==> config.mk <==
export PLATFORM = ihp-sg13g2
export DESIGN_NAME = calc2_req_driver
export DESIGN_NICKNAME = d
export VERILOG_FILES = /design/src/rtl/calc2_req_driver.sv
export SDC_FILE = /design/constraint.sdc
export NUM_CORES = 1
export LEC_CHECK = 0
export ABC_AREA = 1
export BUFFER_PORTS_ARGS = -buffer_cell sg13g2_buf_2
export CAP_MARGIN = 20
export CORE_UTILIZATION = 50
export CTS_BUF_LIST = sg13g2_buf_4 sg13g2_buf_8 sg13g2_buf_16
export DETAILED_ROUTE_END_ITERATION = 12
export PLACE_DENSITY = 0.75
export SYNTH_ARGS = -nofsm -noshare
export SYNTH_HDL_FRONTEND = slang
export SYNTH_SLANG_ARGS = --single-unit
==> constraint.sdc <==
create_clock -name c_clk -period 1.3 [get_ports c_clk]
set_clock_uncertainty 0.05 [all_clocks]
set_input_delay 0.39 -clock c_clk [delete_from_list [all_inputs] [get_ports c_clk]]
set_output_delay 0.39 -clock c_clk [all_outputs]
set_load 0.005 [all_outputs]
==> src/rtl/calc2_req_driver.sv <==
// calc2_req_driver: upstream request driver for one calc2_top requester port.
// Buffers requests in a FIFO, allocates 2-bit tags, drives the two-cycle
// cmd+tag+op1 / op2 bus sequence and turns calc2 responses into completions.
//
// Ports:
//   c_clk, reset                   clock, synchronous active-high reset
//   req_valid/req_ready            request handshake (ready = FIFO not full)
//   req_cmd, req_op1, req_op2      request payload
//   reqN_cmd_in/data_in/tag_in     registered bus to calc2 requester port
//   out_resp, out_data, out_tag    calc2 response (out_resp 00 = none)
//   cpl_valid/resp/data/tag/cmd    one-cycle completion strobe and payload
//   busy_tags                      outstanding-tag bitmap
//   spurious_err, timeout_err      sticky error flags
//
// Optional feature: define CALC2_RESP_TIMEOUT_EN to enable the per-tag
// response watchdog (TIMEOUT_CYCLES). Without it tags are held until a
// response arrives and timeout_err is tied low.

module calc2_req_driver #(
    parameter int FIFO_DEPTH     = 4,
    parameter int TIMEOUT_CYCLES = 64
) (
    input  logic        c_clk,
    input  logic        reset,
    input  logic        req_valid,
    output logic        req_ready,
    input  logic [3:0]  req_cmd,
    input  logic [31:0] req_op1,
    input  logic [31:0] req_op2,
    output logic [3:0]  reqN_cmd_in,
    output logic [31:0] reqN_data_in,
    output logic [1:0]  reqN_tag_in,
    input  logic [1:0]  out_resp,
    input  logic [31:0] out_data,
    input  logic [1:0]  out_tag,
    output logic        cpl_valid,
    output logic [1:0]  cpl_resp,
    output logic [31:0] cpl_data,
    output logic [1:0]  cpl_tag,
    output logic [3:0]  cpl_cmd,
    output logic [3:0]  busy_tags,
    output logic        spurious_err,
    output logic        timeout_err
);

    localparam int AW = $clog2(FIFO_DEPTH);
    localparam logic [AW:0] FULL_CNT = (AW+1)'(FIFO_DEPTH);

    typedef enum logic [1:0] {
        IDLE,
        CMD,
        OP2
    } state_t;

    state_t state;

    logic [3:0]    fifo_cmd [FIFO_DEPTH];
    logic [31:0]   fifo_op1 [FIFO_DEPTH];
    logic [31:0]   fifo_op2 [FIFO_DEPTH];
    logic [AW-1:0] wr_ptr;
    logic [AW-1:0] rd_ptr;
    logic [AW:0]   count;
    logic [31:0]   op2_q;
    logic [3:0]    tag_cmd [4];

    logic       push;
    logic       pop;
    logic       nonempty;
    logic       can_issue;
    logic       issue;
    logic       drop;
    logic       resp_hit;
    logic       resp_spur;
    logic [3:0] head_cmd;
    logic [1:0] alloc_tag;
    logic [3:0] alloc_mask;
    logic [3:0] free_mask;
    logic       to_now;
    logic [1:0] to_tag;

    assign req_ready = (count != FULL_CNT);
    assign push      = req_valid && req_ready;
    assign nonempty  = (count != '0);
    assign head_cmd  = fifo_cmd[rd_ptr];

    // Allocation looks at busy_tags as registered; a tag freed this cycle
    // only becomes allocatable on the next one.
    assign can_issue = nonempty && (head_cmd != 4'd0)
                     && (busy_tags != 4'hF);
    assign issue     = (state != CMD) && can_issue;
    // Zero-command entries are discarded without touching the bus.
    assign drop      = (state == IDLE) && nonempty
                     && (head_cmd == 4'd0);
    assign pop       = issue || drop;

    assign resp_hit  = (out_resp != 2'b00) && busy_tags[out_tag];
    assign resp_spur = (out_resp != 2'b00) && !busy_tags[out_tag];

    always_comb begin
        alloc_tag = 2'd3;
        if (!busy_tags[0])      alloc_tag = 2'd0;
        else if (!busy_tags[1]) alloc_tag = 2'd1;
        else if (!busy_tags[2]) alloc_tag = 2'd2;
    end

    always_comb begin
        alloc_mask = 4'b0000;
        free_mask  = 4'b0000;
        if (issue)
            alloc_mask = 4'b0001 << alloc_tag;
        if (resp_hit)
            free_mask = 4'b0001 << out_tag;
        else if (to_now)
            free_mask = 4'b0001 << to_tag;
    end

`ifdef CALC2_RESP_TIMEOUT_EN
    localparam int CW = $clog2(TIMEOUT_CYCLES + 1);
    localparam logic [CW-1:0] AGE_MAX = CW'(TIMEOUT_CYCLES - 1);

    logic [CW-1:0] age [4];
    logic [3:0]    expired;

    // A real response wins the completion slot; an expired tag that
    // loses it stays saturated and fires on a later quiet cycle.
    always_comb begin
        for (int i = 0; i < 4; i++)
            expired[i] = busy_tags[i] && (age[i] == AGE_MAX);
        to_tag = 2'd3;
        if (expired[0])      to_tag = 2'd0;
        else if (expired[1]) to_tag = 2'd1;
        else if (expired[2]) to_tag = 2'd2;
        to_now = (expired != 4'b0000) && !resp_hit;
    end

    always_ff @(posedge c_clk) begin
        if (reset) begin
            for (int i = 0; i < 4; i++)
                age[i] <= '0;
            timeout_err <= 1'b0;
        end else begin
            for (int i = 0; i < 4; i++) begin
                if (alloc_mask[i])
                    age[i] <= '0;
                else if (busy_tags[i] && age[i] != AGE_MAX)
                    age[i] <= age[i] + 1'b1;
            end
            if (to_now)
                timeout_err <= 1'b1;
        end
    end
`else
    assign to_now      = 1'b0;
    assign to_tag      = 2'd0;
    assign timeout_err = 1'b0;
`endif

    always_ff @(posedge c_clk) begin
        if (push) begin
            fifo_cmd[wr_ptr] <= req_cmd;
            fifo_op1[wr_ptr] <= req_op1;
            fifo_op2[wr_ptr] <= req_op2;
        end
        if (issue)
            tag_cmd[alloc_tag] <= head_cmd;
    end

    always_ff @(posedge c_clk) begin
        if (reset) begin
            state        <= IDLE;
            wr_ptr       <= '0;
            rd_ptr       <= '0;
            count        <= '0;
            op2_q        <= '0;
            reqN_cmd_in  <= '0;
            reqN_data_in <= '0;
            reqN_tag_in  <= '0;
            busy_tags    <= '0;
            cpl_valid    <= 1'b0;
            cpl_resp     <= '0;
            cpl_data     <= '0;
            cpl_tag      <= '0;
            cpl_cmd      <= '0;
            spurious_err <= 1'b0;
        end else begin
            if (push)
                wr_ptr <= wr_ptr + 1'b1;
            if (pop)
                rd_ptr <= rd_ptr + 1'b1;
            if (push && !pop)
                count <= count + 1'b1;
            else if (pop && !push)
                count <= count - 1'b1;

            busy_tags <= (busy_tags & ~free_mask) | alloc_mask;

            if (resp_spur)
                spurious_err <= 1'b1;

            cpl_valid <= resp_hit || to_now;
            if (resp_hit) begin
                cpl_resp <= out_resp;
                cpl_data <= out_data;
                cpl_tag  <= out_tag;
                cpl_cmd  <= tag_cmd[out_tag];
            end else if (to_now) begin
                cpl_resp <= 2'b11;
                cpl_data <= '0;
                cpl_tag  <= to_tag;
                cpl_cmd  <= tag_cmd[to_tag];
            end else begin
                cpl_resp <= '0;
                cpl_data <= '0;
                cpl_tag  <= '0;
                cpl_cmd  <= '0;
            end

            unique case (state)
                CMD: begin
                    state        <= OP2;
                    reqN_cmd_in  <= '0;
                    reqN_tag_in  <= '0;
                    reqN_data_in <= op2_q;
                end
                IDLE, OP2: begin
                    if (issue) begin
                        state        <= CMD;
                        reqN_cmd_in  <= head_cmd;
                        reqN_tag_in  <= alloc_tag;
                        reqN_data_in <= fifo_op1[rd_ptr];
                        op2_q        <= fifo_op2[rd_ptr];
                    end else begin
                        state        <= IDLE;
                        reqN_cmd_in  <= '0;
                        reqN_tag_in  <= '0;
                        reqN_data_in <= '0;
                    end
                end
                default: begin
                    state        <= IDLE;
                    reqN_cmd_in  <= '0;
                    reqN_tag_in  <= '0;
                    reqN_data_in <= '0;
                end
            endcase
        end
    end

endmodule
==> ihp-sg13g2_excerpts/config.mk <==
# Some lines of ihp-sg13g2/config.mk
# The design's config.mk overrides what is set with ?=.
export DONT_USE_CELLS += \
sg13g2_lgcp_1 \
sg13g2_sighold \
sg13g2_slgcp_1 \
sg13g2_dfrbp_2
export IO_PLACER_V ?= Metal2
export IO_PLACER_H ?= Metal3
export MIN_ROUTING_LAYER    ?= Metal2
export MAX_ROUTING_LAYER    ?= Metal5
==> ihp-sg13g2_excerpts/tech.lef <==
# Some lines of ihp-sg13g2/lef/sg13g2_tech.lef
LAYER Metal1
  TYPE ROUTING ;
  DIRECTION HORIZONTAL ;
  PITCH 0.42 ;
  WIDTH 0.16 ;
END Metal1
LAYER Metal2
  TYPE ROUTING ;
  DIRECTION VERTICAL ;
  PITCH 0.48 ;
  WIDTH 0.20 ;
END Metal2
LAYER Metal3
  TYPE ROUTING ;
  DIRECTION HORIZONTAL ;
  PITCH 0.42 ;
  WIDTH 0.20 ;
END Metal3
LAYER Metal4
  TYPE ROUTING ;
  DIRECTION VERTICAL ;
  PITCH 0.48 ;
  WIDTH 0.20 ;
END Metal4
LAYER Metal5
  TYPE ROUTING ;
  DIRECTION HORIZONTAL ;
  PITCH 0.42 ;
  WIDTH 0.20 ;
END Metal5
# Some lines of ihp-sg13g2/lef/sg13g2_stdcell.lef
SITE CoreSite
  CLASS CORE ;
  SIZE 0.48 BY 3.78 ;
END CoreSite
==> ihp-sg13g2_excerpts/setRC.tcl <==
# Some lines of ihp-sg13g2/setRC.tcl
# Resistance in kohm and capacitance in pF, per um of wire. Final timing uses extracted values instead.
set_layer_rc -layer Metal2 -resistance 2.53519E-03 -capacitance 1.69121E-04
set_layer_rc -layer Metal3 -resistance 1.54329E-03 -capacitance 1.82832E-04
set_layer_rc -layer Metal4 -resistance 6.31424E-04 -capacitance 1.66454E-04
set_layer_rc -layer Metal5 -resistance 6.84051E-04 -capacitance 8.57431E-05
set_wire_rc -signal -resistance 2.07259E-03 -capacitance 1.73072E-04
set_wire_rc -clock -resistance 2.48603E-03 -capacitance 1.44812E-04
==> ihp-sg13g2_excerpts/cells.lib <==
/* Parts of the Liberty data used for synthesis and timing (excerpt, values as in the source).
   Cells: for some kinds of gate, the type with the most instances after synthesis. Some cells of
   the worst setup path after layout are included. Delay tables are given for some arcs of that
   path, cut to the rows and columns near its slews and loads. Everything else is left out. */
/* ihp-sg13g2/lib/sg13g2_stdcell_typ_1p20V_25C.lib */
library (sg13g2_stdcell_typ_1p20V_25C) {
  delay_model : table_lookup;
  capacitive_load_unit (1,pf);
  leakage_power_unit : "1pW";
  time_unit : "1ns";
  voltage_unit : "1V";
  nom_temperature : 25;
  nom_voltage : 1.2;
  operating_conditions (sg13g2_stdcell_typ_1p20V_25C) {
    process : 1;
    temperature : 25;
    voltage : 1.2;
  }
  lu_table_template (TIMING_DELAY_7x7ds1) {
    variable_1 : input_net_transition;
    variable_2 : total_output_net_capacitance;
  }
  cell (sg13g2_a21oi_2) {
    area : 14.5152;
    pin (Y) {
      direction : "output";
      function : "!((A1*A2)+B1)";
      timing () {
        related_pin : "A1";
        timing_sense : negative_unate;
        timing_type : combinational;
        cell_rise (TIMING_DELAY_7x7ds1) {
          index_1 ("0.0966, 0.174");
          index_2 ("0.001, 0.0468");
          values ( \
            "0.0672979, 0.210893", \
            "0.0802396, 0.238021" \
          );
        }
      }
    }
    pin (A1) {
      direction : "input";
      capacitance : 0.00581304;
    }
    pin (A2) {
      direction : "input";
      capacitance : 0.00608028;
    }
    pin (B1) {
      direction : "input";
      capacitance : 0.00564011;
    }
  }
  cell (sg13g2_buf_8) {
    area : 23.5872;
    pin (X) {
      direction : "output";
      function : "A";
      timing () {
        related_pin : "A";
        timing_sense : positive_unate;
        timing_type : combinational;
        cell_rise (TIMING_DELAY_7x7ds1) {
          index_1 ("0.0186, 0.0966");
          index_2 ("0.001, 0.1872");
          values ( \
            "0.0558704, 0.128711", \
            "0.0936785, 0.167695" \
          );
        }
      }
    }
    pin (A) {
      direction : "input";
      capacitance : 0.00856578;
    }
  }
  cell (sg13g2_dfrbpq_1) {
    area : 48.9888;
    cell_leakage_power : 510.516;
    pin (Q) {
      direction : "output";
      function : "IQ";
    }
    pin (CLK) {
      direction : "input";
      capacitance : 0.00276968;
    }
    pin (D) {
      direction : "input";
      capacitance : 0.00141962;
    }
    pin (RESET_B) {
      direction : "input";
      capacitance : 0.00508666;
    }
    ff (IQ,IQN) {
      clear : "RESET_B'";
      clocked_on : "CLK";
      next_state : "D";
    }
  }
  cell (sg13g2_dfrbpq_2) {
    area : 50.8032;
    pin (Q) {
      direction : "output";
      function : "IQ";
      timing () {
        related_pin : "CLK";
        timing_sense : non_unate;
        timing_type : rising_edge;
        cell_fall (TIMING_DELAY_7x7ds1) {
          index_1 ("0.0186, 0.0966, 0.174");
          index_2 ("0.001, 0.0468");
          values ( \
            "0.166796, 0.229169", \
            "0.204373, 0.266674", \
            "0.229688, 0.291984" \
          );
        }
      }
    }
    pin (CLK) {
      direction : "input";
      capacitance : 0.00277906;
    }
    pin (D) {
      direction : "input";
      capacitance : 0.00142328;
    }
    pin (RESET_B) {
      direction : "input";
      capacitance : 0.00513072;
    }
    ff (IQ,IQN) {
      clear : "RESET_B'";
      clocked_on : "CLK";
      next_state : "D";
    }
  }
  cell (sg13g2_inv_4) {
    area : 10.8864;
    pin (Y) {
      direction : "output";
      function : "!(A)";
      timing () {
        related_pin : "A";
        timing_sense : negative_unate;
        timing_type : combinational;
        cell_rise (TIMING_DELAY_7x7ds1) {
          index_1 ("0.0186, 0.0966");
          index_2 ("0.001, 0.0936");
          values ( \
            "0.01671, 0.0844096", \
            "0.031066, 0.126824" \
          );
        }
      }
    }
    pin (A) {
      direction : "input";
      capacitance : 0.0112211;
    }
  }
  cell (sg13g2_nand2_1) {
    area : 7.2576;
    cell_leakage_power : 81.2456;
    pin (Y) {
      direction : "output";
      function : "!(A*B)";
    }
    pin (A) {
      direction : "input";
      capacitance : 0.00288593;
    }
    pin (B) {
      direction : "input";
      capacitance : 0.00297812;
    }
  }
  cell (sg13g2_nand2_2) {
    area : 10.8864;
    pin (Y) {
      direction : "output";
      function : "!(A*B)";
      timing () {
        related_pin : "A";
        timing_sense : negative_unate;
        timing_type : combinational;
        cell_fall (TIMING_DELAY_7x7ds1) {
          index_1 ("0.0186, 0.0966");
          index_2 ("0.001, 0.0468");
          values ( \
            "0.027759, 0.128487", \
            "0.0486642, 0.169885" \
          );
        }
      }
    }
    pin (A) {
      direction : "input";
      capacitance : 0.00559162;
    }
    pin (B) {
      direction : "input";
      capacitance : 0.00571313;
    }
  }
  cell (sg13g2_nand3_1) {
    area : 9.072;
    pin (Y) {
      direction : "output";
      function : "!(A*B*C)";
      timing () {
        related_pin : "A";
        timing_sense : negative_unate;
        timing_type : combinational;
        cell_fall (TIMING_DELAY_7x7ds1) {
          index_1 ("0.0186, 0.0966");
          index_2 ("0.001, 0.0234, 0.039");
          values ( \
            "0.0439296, 0.180243, 0.273306", \
            "0.0694206, 0.217081, 0.310674" \
          );
        }
      }
    }
    pin (A) {
      direction : "input";
      capacitance : 0.00287977;
    }
    pin (B) {
      direction : "input";
      capacitance : 0.00300949;
    }
    pin (C) {
      direction : "input";
      capacitance : 0.00297917;
    }
  }
  cell (sg13g2_nor2_2) {
    area : 10.8864;
    pin (Y) {
      direction : "output";
      function : "!(A+B)";
      timing () {
        related_pin : "B";
        timing_sense : negative_unate;
        timing_type : combinational;
        cell_rise (TIMING_DELAY_7x7ds1) {
          index_1 ("0.0186, 0.0966");
          index_2 ("0.001, 0.0234");
          values ( \
            "0.0310609, 0.0993172", \
            "0.0515849, 0.133242" \
          );
        }
      }
    }
    pin (A) {
      direction : "input";
      capacitance : 0.00580332;
    }
    pin (B) {
      direction : "input";
      capacitance : 0.00560432;
    }
  }
  cell (sg13g2_o21ai_1) {
    area : 9.072;
    cell_leakage_power : 126.64;
    pin (Y) {
      direction : "output";
      function : "!((A1+A2)*B1)";
    }
    pin (A1) {
      direction : "input";
      capacitance : 0.00337155;
    }
    pin (A2) {
      direction : "input";
      capacitance : 0.0033406;
    }
    pin (B1) {
      direction : "input";
      capacitance : 0.00320963;
    }
  }
}
# Use of the excerpt's cells after synthesis

Instances and area:

| cell type        | number | area (um2) |
|---|---|---|
| dfrbpq_1         | 415    | 20330.4 |
| nand2_1          | 410    | 2975.6 |
| o21ai_1          | 383    | 3474.6 |
| nand3_1          | 70     | 635.0 |
| buf_8            | 22     | 518.9 |
| nor2_2           | 12     | 130.6 |
| nand2_2          | 7      | 76.2 |
| inv_4            | 1      | 10.9 |
| other types (20) | 591    | 5181.5 |
| total            | 1911   | 33333.8 |

# Worst setup path after layout, arc by arc

Extracted parasitics: loads include the wires, and delays are computed at the effective capacitance, not at the whole load.

Kind: register to register
Clock arrival at the launching flip-flop: 0.3415 ns

Arc by arc:

| cell type | arc    | edges      | wire delay to the input (ns) | input transition (ns) | fanout | load capacitance (pF) | cell delay (ns) |
|---|---|---|---|---|---|---|---|
| dfrbpq_2  | CLK->Q | rise->fall | 0.0000                       | 0.0263                | 4      | 0.0343                | 0.2156 |
| buf_8     | A->X   | fall->fall | 0.0004                       | 0.0650                | 8      | 0.0524                | 0.1030 |
| inv_4     | A->Y   | fall->rise | 0.0011                       | 0.0351                | 2      | 0.0105                | 0.0273 |
| nand2_2   | A->Y   | rise->fall | 0.0001                       | 0.0209                | 1      | 0.0067                | 0.0409 |
| nor2b_2   | B_N->Y | fall->fall | 0.0001                       | 0.0354                | 1      | 0.0070                | 0.0858 |
| nor2_2    | A->Y   | fall->rise | 0.0000                       | 0.0287                | 2      | 0.0130                | 0.0787 |
| nor2_2    | B->Y   | rise->fall | 0.0002                       | 0.0703                | 2      | 0.0116                | 0.0519 |
| nand2_2   | A->Y   | fall->rise | 0.0001                       | 0.0355                | 2      | 0.0107                | 0.0395 |
| nand2_2   | A->Y   | rise->fall | 0.0001                       | 0.0366                | 2      | 0.0170                | 0.0694 |
| nor2_2    | B->Y   | fall->rise | 0.0002                       | 0.0796                | 2      | 0.0142                | 0.0934 |
| buf_8     | A->X   | rise->rise | 0.0002                       | 0.0819                | 4      | 0.0891                | 0.1202 |
| buf_16    | A->X   | rise->rise | 0.0030                       | 0.0579                | 6      | 0.0570                | 0.0856 |
| nand3_1   | A->Y   | rise->fall | 0.0023                       | 0.0290                | 1      | 0.0157                | 0.1374 |
| a21oi_2   | A1->Y  | fall->rise | 0.0004                       | 0.1504                | 1      | 0.0129                | 0.1160 |

Arrival time: 1.6145 ns
Required time: 1.4595 ns
Slack: -0.1550 ns

==> results.cfg <==
[clock_tree]
cts_made_buffers = 61
ctsHtreeMaxLevel = 3
ctsRootBufferMaster = buf_8
worst_skew_pair.late_latency_ns = 0.35
tritoncts_num_sinks = 415
clock_tree_from_tritoncts = built
cts_buffer_depth = 3
clock_pin_slew_worst_setup_and_hold_paths_ns = 0.03

[hold_path]
timing.hold.worst.start = out_data[31]
hold_end = cpl_data[31]$_SDFF_PP0_
hold_path_class = input port to register
worst_hold_path.num_cells = 2

[setup_path]
worstPathMaxFanout = 8
critical_path.slowest_cell = dfrbpq_2
crit_type = register to register
register_to_register_setup_slack_ns = -0.16
r2r.worst_path.cells = 13
cp-end-kind = register
cp.buffers_inverters = 4
cp_data_required_time_ns = 1.46
reg2reg_to = reqN_data_in[5]$_SDFF_PP0_
timing.critical_path.slowest_cell_delay_ns = 0.22
critPathLaunchType = register
cp.arrival_ns = 1.61
worst_path_dominant_cell_family = simple AND/OR/NAND/NOR gates
worstPathCellList = buf_8 > inv_4 > nand2_2 > nor2b_2 > nor2_2 > nor2_2 > nand2_2 > nand2_2 > nor2_2 > buf_8 > buf_16 > nand3_1 > a21oi_2

[pwr]
power.share.sequential_pct = 51.7
sw_frac_of_total_pct = 24.69
p_sw_mw = 12.38
combPwrFrac_pct = 27.7
clkPwrFrac_pct = 20.7
intPower_mw = 37.74
powerDensity_mw_per_mm2 = 1145
ir_drop_uv = 25250
totalPowerFinal_mw = 50.12
static-leakage-power_nw = 1682

[cells_and_area]
final_nets = 2859
number_of_standard_cells_in_the_layout_taps_in_and_fillers_out = 2755
fill_cells = 3012
antennaDiodeCount = 0
areaGrowthSynthToFinish_pct = 31.29
drive_above_1_share_pct = 19.13

[global_routing]
grt_max_degree = 9
grt_pass1_vias = 15230
antenna_found_initial = 0
track_usage_pct = 10.24
global_route_wire_length_before_repair_um = 104400
grt_remaining_overflow = 0

[detailed_routing]
postRouteWirelength_um = 68690
detailed_route_vias_per_instance = 5.479
post-route-drc-count = 0
routedWlPerCell_um = 24.93
detailroute.via_count = 15100
ant_nets = 0
drt-initial-drc-count = 783
first_pass_iters = 5

[floorplanning]
initial_core_util_pct = 51.06
floorplan.io_pins = 193
floorplan.die.width_um = 293.2
die_height_um = 293.2
die_area_mm2 = 0.08597
coreArea_mm2 = 0.06528
placement_rows = 67
taps = 0

[placement]
gp_congestion = 0.4835
numPlacedInstances = 2663
detailedPlacementHpwl_um = 52390
pre_cts_ws_ns = -0.2904
total_of_buffers_placed_on_input_and_output_ports = 191

[logic_synthesis]
yosys.area.top_type_share_pct = 60.99
ys_warn_count = 1
synthDominantAreaCellType = dfrbpq_1
synth_seq_cells = 415
synthDistinctLibCells = 28
synth_sequential_area_ratio_pct = 60.99
yosys-top-cells-area = dfrbpq_1 61%, o21ai_1 10%, nand2_1 8.9%
netlist_instances = 1911
syn_area_mm2 = 0.03333
avgSynthCellArea_um2 = 17.44

[sta]
final_layout_worst_hold_slack_ns = 0.1500
final-hold-violation-count = 0
timing.final.max_slew_violations = 0
finalSetupViolations = 97
rsz0062_at_grt = yes
setup_total_negative_slack_ns = -8.530
max_slew_margin_pct = 90.07
timing.final.crit_period_ns = 1.455
drv_fanout = 0
min_period_over_period_pct = 111.9
maxClockFrequency_ghz = 0.6873
worst_slew_pin_slew_ns = 0.2490
worst_slack_ns = -0.1550

[status]
violations = setup timing
outcome = finished with violations

[job]
cap_violations = 0
[layout make-up]
class	instances	area, um^2	area share, %
clock buffer	65	2752	6.289
inverter	166	959.8	2.193
timing repair buffer	498	6015	13.74
tie	416	3019	6.899
sequential	415	20340	46.47
multi-input combinational	1194	10680	24.39
clock inverter	1	5.443	0.01244
[how the worst max path moves through the flow]
stage                     startpoint                          end  slack [ns]  depth (start not counted)
after CTS                   register   reqN_data_in[6]$_SDFF_PP0_       -0.11                         13
after floorplan             register  reqN_data_in[15]$_SDFF_PP0_        0.04                         15
final                       register   reqN_data_in[5]$_SDFF_PP0_       -0.16                         13
after global placement      register   reqN_data_in[6]$_SDFF_PP0_       -0.29                          8
after detailed placement    register   reqN_data_in[6]$_SDFF_PP0_       -0.29                          8
after global routing        register   reqN_data_in[8]$_SDFF_PP0_       -0.22                         13
[flip-flops by register name, summed over array words and instances (netlist names), 3 cells and up, named ones only]
signal        count
fifo_op1        128
fifo_op2        128
cpl_data         32
op2_q            32
reqN_data_in     32
fifo_cmd         16
tag_cmd          16
busy_tags         4
cpl_cmd           4
reqN_cmd_in       4
count             3
[power by group through the flow]
stage          clock network [mW]  registers, mW  logic, mW
2_1_floorplan                   0           25.3       7.32
3_3_place_gp                    0           25.8       10.7
3_5_place_dp                    0           26.0       11.1
4_1_cts                      10.4           25.9       12.9
5_1_grt                      10.9           26.3       15.2
6_report                     10.4           25.9       13.9
[cells in the mapped netlist (all sizes together)]
cell type and count:
a21oi 183, a221oi 1, a22oi 10, buf 134
dfrbpq 415, inv 166, mux2 32, nand2 417
nand3 70, nand3b 2, nor2 41, nor2b 43
nor3 9, nor4 2, o21ai 383, tiehi 1
tielo 1, xnor2 1
[worst register-to-register path: cells and delay by family, from the launching register on]
| kind | cells | stage delay (ns) |
|---|---|---|
| flip-flops | 1 | 0.22 |
| AO/OA/AOI/OAI | 1 | 0.12 |
| AND/OR/NAND/NOR | 8 | 0.60 |
| buffers and inverters | 4 | 0.34 |
[kinds of logic (layout without fill, tap and decap cells)]
| family | Yosys count | in the layout | share of synthesized area (%) |
|---|---|---|---|
| other cells | 2 | 416 | 0.04355 |
| mux | 32 | 32 | 1.742 |
| xor+xnor | 1 | 1 | 0.04355 |
| flops | 415 | 415 | 60.99 |
| buf+inv | 300 | 730 | 7.648 |
| compound gates | 577 | 577 | 15.77 |
| simple gates | 584 | 584 | 13.76 |
[layer usage]
layer / routed length (um) / part of all wire (%) / up-vias / GRT usage (%)
Metal5: 15 / 0.022 / - / 0
Metal2: 36860 / 54 / 6813 / 25.81
Metal3: 29390 / 43 / 352 / 15.95
Metal1: - / - / 7927 / -
Metal4: 2419 / 3.5 / 4 / 0.1392
[cells in the final DEF, fill, tap and decap left out, types with 2 or more instances in the layout]
cell	Yosys	routed
inv_8	0	2
buf_8	22	76
o21ai_1	383	383
inv_4	1	4
nor3_2	4	4
nand2_2	7	30
a21oi_1	183	165
buf_2	44	245
buf_1	51	131
nand3_1	70	70
a22oi_1	10	10
nor2b_2	3	4
buf_16	3	71
nand2_1	410	387
a21oi_2	0	18
inv_1	158	156
nor2b_1	40	39
tiehi	1	415
nor3_1	5	5
nor2_2	12	23
dfrbpq_1	415	411
nand3b_1	2	2
inv_2	7	5
dfrbpq_2	0	4
buf_4	14	40
nor2_1	29	18
mux2_1	32	32
[repair_timing]
| action | in CTS | in global routing |
|---|---|---|
| endpoints found under the setup margin | 101 | 143 |
| setup buffers | 34 | 12 |
| gates resized for setup | 87 | 58 |
| hold buffers | 0 | 0 |
| pin swaps | 26 | 26 |
[through the flow]
stage	cell area, um^2	util, %
CTS	43340	66.38
global route	43770	67.04
global placement	39850	61.05
floorplan	36350	-
finish	43770	67.04
detailed placement	39860	61.06
(Power assumes the default switching activity.)
